### config.mk
export PLATFORM = asap7
export DESIGN_NAME = alu_issue
export DESIGN_NICKNAME = d
export VERILOG_FILES = /design/src/rtl/alu_issue.sv
export SDC_FILE = /design/constraint.sdc
export NUM_CORES = 1
export LEC_CHECK = 0
export ABC_AREA = 1
export CORE_ASPECT_RATIO = 0.6
export CORE_MARGIN = 1.5
export CORE_UTILIZATION = 58
export CORNER = WC
export CTS_CLUSTER_SIZE = 10
export DETAILED_ROUTE_END_ITERATION = 12
export DONT_BUFFER_PORTS = 1
export GPL_TIMING_DRIVEN = 0
export MAX_ROUTING_LAYER = M5
export PLACE_DENSITY = 0.77
export SETUP_SLACK_MARGIN = 40.0
export SYNTH_ARGS = -nofsm -noshare
export SYNTH_HDL_FRONTEND = slang
export SYNTH_SLANG_ARGS = --single-unit
### constraint.sdc
# times in ps, capacitances in fF
create_clock -name clk -period 1350 [get_ports clk]
set_clock_uncertainty 20 [all_clocks]
set_input_delay 67.5 -clock clk [delete_from_list [all_inputs] [get_ports clk]]
set_output_delay 67.5 -clock clk [all_outputs]
set_load 10 [all_outputs]
### src/rtl/alu_issue.sv
// alu_issue: issue/collect controller for the multi-cycle CPU ALU.
// Accepts one op at a time, pulses ALU_en with held operands, waits for
// ALU_vld (bounded by TIMEOUT), then offers the result downstream.
//
// state | meaning
// ------+-------------------------------------------------------------
// IDLE  | no op outstanding; ready for a new op
// ISSUE | ALU_en pulse with operands held; wait counter cleared
// WAIT  | waiting for ALU_vld or timeout
// DONE  | result presented on res/res_vld until res_rdy

module alu_issue #(
  parameter int TIMEOUT = 64
) (
  input  logic        clk,
  input  logic        rst,
  input  logic [31:0] op_A,
  input  logic [31:0] op_B,
  input  logic [3:0]  op_sel,
  input  logic        op_vld,
  output logic        op_rdy,
  output logic [31:0] A,
  output logic [31:0] B,
  output logic [3:0]  ALU_sel,
  output logic        ALU_en,
  input  logic [31:0] ALU_out,
  input  logic        set,
  input  logic        eq,
  input  logic        gt,
  input  logic        ge,
  input  logic        ALU_vld,
  output logic        ALU_ack,
  output logic [31:0] res,
  output logic [3:0]  res_flags,
  output logic        res_err,
  output logic        res_vld,
  input  logic        res_rdy,
  output logic        busy
);

  typedef enum logic [1:0] {
    S_IDLE  = 2'd0,
    S_ISSUE = 2'd1,
    S_WAIT  = 2'd2,
    S_DONE  = 2'd3
  } state_t;

  // Counter only has to reach TIMEOUT-1; keep at least one bit so a
  // disabled timeout still elaborates cleanly.
  localparam int            CW       = (TIMEOUT > 1) ? $clog2(TIMEOUT) : 1;
  localparam logic [CW-1:0] CNT_LAST = CW'((TIMEOUT > 0) ? TIMEOUT - 1 : 0);
  localparam bit            TO_EN    = (TIMEOUT != 0);
  localparam logic [31:0]   ERR_RES  = 32'h2BADDEAD;

  state_t        state_q, state_d;
  logic [CW-1:0] cnt_q, cnt_d;
  logic [31:0]   a_q, a_d;
  logic [31:0]   b_q, b_d;
  logic [3:0]    sel_q, sel_d;
  logic [31:0]   res_q, res_d;
  logic [3:0]    flags_q, flags_d;
  logic          err_q, err_d;
  logic          accept;

  // Upstream ready, issue pulse, stale-result drain and status flags.
  always_comb begin
    op_rdy  = !rst && ((state_q == S_IDLE) || ((state_q == S_DONE) && res_rdy));
    accept  = op_vld && op_rdy;
    ALU_en  = (state_q == S_ISSUE);
    ALU_ack = !rst && ALU_vld && (state_q != S_ISSUE);
    res_vld = (state_q == S_DONE);
    busy    = (state_q == S_ISSUE) || (state_q == S_WAIT);
  end

  // Next-state and datapath capture; every register holds unless updated.
  always_comb begin
    state_d = state_q;
    cnt_d   = cnt_q;
    a_d     = a_q;
    b_d     = b_q;
    sel_d   = sel_q;
    res_d   = res_q;
    flags_d = flags_q;
    err_d   = err_q;
    case (state_q)
      S_IDLE: begin
        if (accept) begin
          a_d     = op_A;
          b_d     = op_B;
          sel_d   = op_sel;
          state_d = S_ISSUE;
        end
      end
      S_ISSUE: begin
        cnt_d   = '0;
        state_d = S_WAIT;
      end
      S_WAIT: begin
        cnt_d = cnt_q + CW'(1);
        if (ALU_vld) begin
          res_d   = ALU_out;
          flags_d = {set, ge, gt, eq};
          err_d   = 1'b0;
          state_d = S_DONE;
        end else if (TO_EN && (cnt_q == CNT_LAST)) begin
          res_d   = ERR_RES;
          flags_d = 4'b0000;
          err_d   = 1'b1;
          state_d = S_DONE;
        end
      end
      S_DONE: begin
        if (res_rdy) begin
          if (accept) begin
            a_d     = op_A;
            b_d     = op_B;
            sel_d   = op_sel;
            state_d = S_ISSUE;
          end else begin
            state_d = S_IDLE;
          end
        end
      end
      default: state_d = S_IDLE;
    endcase
  end

  // State and datapath registers with synchronous reset.
  always_ff @(posedge clk) begin
    if (rst) begin
      state_q <= S_IDLE;
      cnt_q   <= '0;
      a_q     <= '0;
      b_q     <= '0;
      sel_q   <= '0;
      res_q   <= '0;
      flags_q <= '0;
      err_q   <= 1'b0;
    end else begin
      state_q <= state_d;
      cnt_q   <= cnt_d;
      a_q     <= a_d;
      b_q     <= b_d;
      sel_q   <= sel_d;
      res_q   <= res_d;
      flags_q <= flags_d;
      err_q   <= err_d;
    end
  end

  assign A         = a_q;
  assign B         = b_q;
  assign ALU_sel   = sel_q;
  assign res       = res_q;
  assign res_flags = flags_q;
  assign res_err   = err_q;

endmodule

==> flow_metrics.env, run 1 <==
export IMPL_die_width_um=18.08
export IMPL_worstMarginPinSlew_ps=184.1
export IMPL_synth_cell_types=27
export IMPL_setup_tns_ps=0
export IMPL_cts_root_buf="BUFx4"
export IMPL_m3_length_mm=1.014
export IMPL_portBuffers=0
export IMPL_hold_viol=3
export IMPL_hold_class="input port to flip-flop"
export IMPL_crit_slowest_cell="DFFHQNx1"
export IMPL_finish_net_count=1048
export IMPL_initial_core_util_pct=58.98
export IMPL_maxSlewHeadroom_pct=42.47
export IMPL_routed_wl_mm=2.148
export IMPL_htreeDepth=4
export IMPL_fin_crit_sh_pct=46.07
export IMPL_ys_warnings_count=1
export IMPL_drv_cap=0
export IMPL_setup_viol=0
export IMPL_r2r_end="A[17]$_SDFFE_PP0P_"
export IMPL_postRouteAntennaNets=0
export IMPL_clock_path_buffers=2
export IMPL_num_rows=33
export IMPL_vias_per_cell=6.347
export IMPL_syn_to_final_growth_pct=39.01
export IMPL_ys_ff_latch=113
export IMPL_crit_required_ps=1428
export IMPL_path_cells="BUFx4f -> INVx2 -> NOR2x2 -> NOR2x2 -> NAND2x2 -> INVx3 -> NAND2x2 -> BUFx6f -> BUFx12f -> OAI21x1 -> BUFx2 -> NOR2x2 -> BUFx2"
export IMPL_wl_m2_um=743
export IMPL_cp_max_fo=10
export IMPL_routabilityCongestion=0.6148
export IMPL_insertion_delay_ps=121
export IMPL_route_detailed_drc=0
export IMPL_grt_remaining_overflow=0
export IMPL_clock_fmax_ghz=1.608
export IMPL_endpoint="A[17]$_SDFFE_PP0P_"
export IMPL_netlist_area_um2=79.17
export IMPL_syn_nets=717
export IMPL_max_stage_delay_ps=79
export IMPL_drtIter0Drc=43
export IMPL_final_cell_area_um2=110.1
export IMPL_fp_dieArea_um2=217.9
export IMPL_critPathKind="flip-flop to flip-flop"
export IMPL_m4_length_um=231
export IMPL_status="finished with violations"
export IMPL_rsz0062_at_grt="no"
export IMPL_grt_pass1_vias=5507
export IMPL_post_route_min_period_ps=621.9
export IMPL_whs_ps=-57.74
export IMPL_post_drt_wl_per_cell_um=2.116
export IMPL_synth_area_per_cell_um2=0.1302
export IMPL_dieHeight_um=12.05
export IMPL_cellPowerDensity_nw_per_um2=2552
export IMPL_placed_area_um2=81.09
export IMPL_grt_max_degree=17
export IMPL_grt_pass1_wl_mm=2.724
export IMPL_num_vias=6442
export IMPL_startpoint="state_q[1]$_SDFFE_PP0P_"
export IMPL_first_pass_iters=3
export IMPL_reg2reg_from="state_q[1]$_SDFFE_PP0P_"
export IMPL_r2r_setup_slack_ps=728
export IMPL_critPathTopFamily="buffers and inverters"
export IMPL_synth_top_area_share_pct=41.62
export IMPL_cts_tree="built"
export IMPL_path_common_cell="NOR2x2"
export IMPL_arrival_ps=700
export IMPL_violations="hold timing"
export IMPL_clkTransAtPathRegs_ps=21
export IMPL_antenna_cells=0
export IMPL_power_leakage_nw=1442
export IMPL_crit_path_end_kind="flip-flop"
export IMPL_syn_inst=608
export IMPL_critPathBufInv=7
export IMPL_ys_seq_area_share_pct=41.62
export IMPL_path_depth=13
export IMPL_drive_above_1_share_pct=52.79
export IMPL_ios=219
export IMPL_track_usage_pct=12.76
export IMPL_dp_hpwl_mm=1.317
export IMPL_cts_buffers=17
export IMPL_cts_resized=0
export IMPL_reg2reg_depth=13
export IMPL_vdd_drop_max_mv=1.105
export IMPL_core_area_um2=134.2
export IMPL_synth_area_top_cells="DFFHQNx1 (42%), OAI21x1 (16%), NOR2x2 (7.9%)"
export IMPL_synth_area_leader_cell="DFFHQNx1"
export IMPL_slew_violations=0
export IMPL_start_kind="flip-flop"
export IMPL_cts_sinks=113
-- registers in the layout, indices dropped and copies added (netlist names) --
name,flops
A,32
res_err,1
state_q,2
B,32
res_flags,4
cnt_q,6
res,32
ALU_sel,4
-- metrics by stage --
| step | hold slack [ps] | utilization, % | std cells | total power [mW] | setup WS, ps |
|---|---|---|---|---|---|
| floorplan | 55.55 | - | 608 | 0.1541 | 839.2 |
| global placement | 57.49 | 60.41 | 674 | 0.1577 | 794.1 |
| detailed placement | 58.09 | 60.41 | 674 | 0.1584 | 785.5 |
| CTS | -66.87 | 72.69 | 844 | 0.2709 | 739.2 |
| global route | -62.34 | 81.98 | 1015 | 0.2872 | 706.1 |
| finish | -57.74 | 81.98 | 1015 | 0.2809 | 728.1 |
-- per-layer routing --
layer	part of all wire, %	track usage (%)	vias to the layer above
M1	-	-	2509
M7	0	-	-
M3	47	17.29	457
M5	7.4	5.438	0
M6	0	-	0
M4	11	4.288	146
M2	35	21.56	3330
-- cells by family (layout without fill, tap and decap cells) --
family	after synthesis	count (layout)	share of synthesized area (%)
AO/OA/AOI/OAI	159	159	23.44
buffers and inverters	158	499	11.77
flip-flops	113	113	41.62
AND/OR/NAND/NOR	178	178	23.17
-- how the worst min path moves through the flow --
stage / from / endpoint / slack, ps / depth (start not counted)
floorplan: res_err$_SDFFE_PP0P_ / res_err$_SDFFE_PP0P_ / 56 / 1
finish: ALU_vld / res_err$_SDFFE_PP0P_ / -58 / 2
global placement: res[21]$_SDFFE_PP0P_ / res[21]$_SDFFE_PP0P_ / 57 / 1
CTS: op_A[6] / A[6]$_SDFFE_PP0P_ / -67 / 2
detailed placement: res[16]$_SDFFE_PP0P_ / res[16]$_SDFFE_PP0P_ / 58 / 1
global route: ALU_vld / res_err$_SDFFE_PP0P_ / -62 / 2
-- where the power goes --
| group | leakage [nW] | switching (mW) | total, mW | internal [mW] |
|---|---|---|---|---|
| Sequential | 300 | 0.00348 | 0.0920 | 0.0882 |
| Clock | 130 | 0.0331 | 0.107 | 0.0741 |
| Combinational | 1010 | 0.0519 | 0.0816 | 0.0286 |
| Total | 1440 | 0.0885 | 0.281 | 0.191 |
-- synthesized netlist by cell type --
| cell | instances |
|---|---|
| BUFx2 | 24 |
| NAND2x2 | 2 |
| INVx2 | 2 |
| OR3x1 | 1 |
| OA211x2 | 3 |
| AND2x2 | 68 |
| OAI21x1 | 106 |
| NAND3x1 | 2 |
| BUFx12f | 4 |
| NAND2x1 | 21 |
| AOI211x1 | 1 |
| AND3x1 | 4 |
| NOR2x2 | 43 |
| OAI22x1 | 1 |
| INVx3 | 1 |
| BUFx4f | 1 |
| NOR2x1 | 37 |
| AO21x1 | 5 |
| OA21x2 | 1 |
| INVx1 | 115 |
| BUFx6f | 1 |
| AOI221x1 | 1 |
| BUFx5 | 5 |
| AOI21x1 | 41 |
| BUFx3 | 4 |
| BUFx4 | 1 |
| DFFHQNx1 | 113 |
-- final cells by class --
type	count	area, um2
tap	66	1.925
inverter	118	5.220
clock buffer	26	5.963
clock inverter	3	0.2479
buffer	40	4.097
fill	526	24.19
sequential	113	32.95
multi-input combinational	337	36.90
timing repair buffer	312	22.74
-- placed cells by master, fill, tap and decap left out, drive strengths merged, types with 3 or more instances in the layout --
cell type,instances
INV,121
NOR2,80
AND2,68
DFFHQN,113
OAI21,106
AND3,4
BUF,378
AOI21,41
AO21,5
NAND2,23
OA211,3
-- repair_timing --
action | 4_1_cts | 5_1_grt
hold buffers | 141 | 171
hold endpoints to repair | 107 | 60
setup buffers | 0 | 0
Note: power is estimated with default switching activity, not from simulation.
==> run 2, diff against run 1 <==
Settings changed: ABC_AREA 1 to 0, CORE_UTILIZATION 58 to 57, PLACE_DENSITY 0.77 to 0.79.
Clock period 1350 ps to 510 ps, I/O delays scaled along.
==> run 2 against run 1 <==
Net effect: worst setup slack got worse by 710 ps; critical path depth decreased by 4; the run still ends with hold timing unresolved; power increased by 150%; die area decreased by 2.7%; global-route usage increased by 1.6 points; fmax increased by 25%; sequential power increased to 2.6 times the previous value; critical path type unchanged; largest power group unchanged; register-to-register slack got worse by 710 ps; clock power increased to 2.6 times the previous value.
==> flow_metrics.env, run 2 <==
export IMPL_worstMarginPinSlew_ps=178.4
export IMPL_whs_ps=-49.03
export IMPL_num_rows=32
export IMPL_grt_pass1_wl_mm=2.960
export IMPL_routabilityCongestion=0.6109
export IMPL_synth_top_area_share_pct=43.84
export IMPL_arrival_ps=589
export IMPL_yosys_area_share_simple_pct=13.19
export IMPL_portBuffers=0
export IMPL_clock_fmax_ghz=2.013
export IMPL_fin_crit_sh_pct=97.39
export IMPL_finish_net_count=1069
export IMPL_insertion_delay_ps=120
export IMPL_route_detailed_drc=0
export IMPL_cts_buffers=17
export IMPL_synth_cell_types=29
export IMPL_synth_area_per_cell_um2=0.1230
export IMPL_synth_area_top_cells="DFFHQNx1 (44%), AO32x1 (13%), BUFx2 (11%)"
export IMPL_synthTopCellsByCount="INVx1 (134), DFFHQNx1 (113), BUFx2 (111)"
export IMPL_netlist_area_um2=75.16
export IMPL_grt_pass1_vias=5846
export IMPL_track_usage_pct=14.38
export IMPL_m4_length_um=300
export IMPL_synth_comb_area_leader="buffers and inverters"
export IMPL_routed_wl_mm=2.418
export IMPL_ios=219
export IMPL_syn_nets=720
export IMPL_cts_root_buf="BUFx4"
export IMPL_ys_seq_area_share_pct=43.84
export IMPL_dp_hpwl_mm=1.383
export IMPL_synth_xor_area_share_pct=0.4268
export IMPL_power_leakage_nw=1461
export IMPL_clkTransAtPathRegs_ps=22
export IMPL_syn_to_final_growth_pct=44.05
export IMPL_m3_length_mm=1.182
export IMPL_clock_path_buffers=2
export IMPL_dpl_cell_count=675
export IMPL_crit_required_ps=602
export IMPL_post_route_min_period_ps=496.7
export IMPL_drtIter0Drc=157
export IMPL_wl_m2_um=747
export IMPL_ys_async_sr_fraction_pct=0
export IMPL_cellPowerDensity_nw_per_um2=6386
export IMPL_dieHeight_um=11.89
export IMPL_antenna_cells=0
export IMPL_violations="hold timing"
export IMPL_postRouteAntennaNets=0
export IMPL_ys_ff_latch=113
export IMPL_hold_viol=31
export IMPL_synth_area_leader_cell="DFFHQNx1"
export IMPL_rsz0062_at_grt="yes"
export IMPL_first_pass_iters=4
export IMPL_cts_sinks=113
export IMPL_instances_no_fill=1036
export IMPL_die_width_um=17.82
export IMPL_layout_common_cells="BUFx2 (432), INVx1 (133), DFFHQNx1 (113)"
export IMPL_critPathKind="flip-flop to flip-flop"
export IMPL_synth_most_common_cell="INVx1"
export IMPL_core_area_um2=127.8
export IMPL_ys_warnings_count=1
export IMPL_vias_per_cell=6.789
export IMPL_htreeDepth=4
export IMPL_slew_violations=0
export IMPL_cts_tree="built"
export IMPL_synthAdderAreaFrac_pct=0
export IMPL_final_common_cell="BUFx2"
export IMPL_drv_cap=0
export IMPL_grt_max_degree=17
export IMPL_setup_tns_ps=0
export IMPL_setup_viol=0
export IMPL_fp_dieArea_um2=212.0
export IMPL_num_vias=7033
export IMPL_cp_max_fo=11
export IMPL_synth_compound_area_share_pct=21.07
export IMPL_r2r_setup_slack_ps=13
export IMPL_status="finished with violations"
export IMPL_vdd_drop_max_mv=3.136
export IMPL_initial_core_util_pct=58.79
export IMPL_maxSlewHeadroom_pct=44.25
export IMPL_hold_class="input port to flip-flop"
export IMPL_syn_inst=611
export IMPL_post_drt_wl_per_cell_um=2.334
export IMPL_crit_path_end_kind="flip-flop"
export IMPL_drive_above_1_share_pct=60.08
export IMPL_ys_flop_type="DFFHQNx1"
export IMPL_start_kind="flip-flop"
export IMPL_grt_remaining_overflow=0
## run 2: changes by cell type after synthesis, sizes merged, moves of 2 or more
cell    delta
AND2       +6
AND3       +2
AO21       -3
AO32      +84
AOI21     -38
AOI221    +19
BUF       +91
INV       +16
NAND2     -22
NOR2      -60
OA21       +6
OAI21    -104
OR3        +2
## run 2: layer usage
metal,track usage (%),part of all wire (%)
M2,22.03,31
M3,20.81,49
M4,5.319,12
M5,6.404,7.7
M6,-,0
M7,-,0
## run 2: per-stage QoR
step	cell area (um2)	total power [mW]	utilization (%)	setup WS, ps
6_report	108.3	0.6915	84.69	13.30
4_1_cts	94.62	0.6674	74.02	18.31
2_1_floorplan	75.16	0.3636	-	59.34
5_1_grt	108.3	0.7044	84.69	5.239
3_5_place_dp	77.03	0.3743	60.25	18.01
3_3_place_gp	77.03	0.3725	60.25	24.51
## run 2: where the power goes
| part | switching (mW) | leakage (nW) | internal (mW) |
|---|---|---|---|
| combinational | 0.107 | 1030 | 0.0643 |
| clock | 0.0942 | 127 | 0.188 |
| sequential | 0.00641 | 301 | 0.230 |
## run 2: timing repair
action | in CTS | in global routing
hold buffers | 143 | 173
endpoints found under the setup margin | 22 | 85
resized for setup | 5 | 13
setup buffers | 7 | 5
cloned | 0 | 2
hold endpoints to repair | 108 | 105
pin swaps | 3 | 2
## run 2: final cells by class
cell class              count  area (um2)
fillers                   457       19.57
well taps                  64       1.866
clock buffers              25       5.613
multi-input cells         233       26.07
repair buffers            330       24.19
flip-flops and latches    113       32.95
inverters                 134       5.876
clock inverters             6      0.7727
plain buffers             131       10.94
## run 2: cells by family (layout without fill, tap and decap cells)
kind of cell / count (synthesis) / in the layout
xor+xnor: 2 / 2
flops: 113 / 113
compound gates: 122 / 122
simple gates: 109 / 109
buf+inv: 265 / 626
## run 2: path summary, 6_finish.rpt
kind / endpoint / cells past startpoint / startpoint
worst max-delay path: res[30]$_SDFFE_PP0P_ / 9 / state_q[1]$_SDFFE_PP0P_
worst min-delay path: res[1]$_SDFFE_PP0P_ / 3 / ALU_out[1]
worst max register to register: res[30]$_SDFFE_PP0P_ / 9 / state_q[1]$_SDFFE_PP0P_
worst min register to register: res[25]$_SDFFE_PP0P_ / 1 / res[25]$_SDFFE_PP0P_
## run 2: worst max-delay path, cell delays in order, from the launching register on
cell and delay [ps]:
DFFHQNx1 86, BUFx2 38, BUFx2 28, OR3x1 41
OR4x1 72, OA21x2 47, BUFx6f 37, BUFx12f 36
AO32x1 47, BUFx3 29
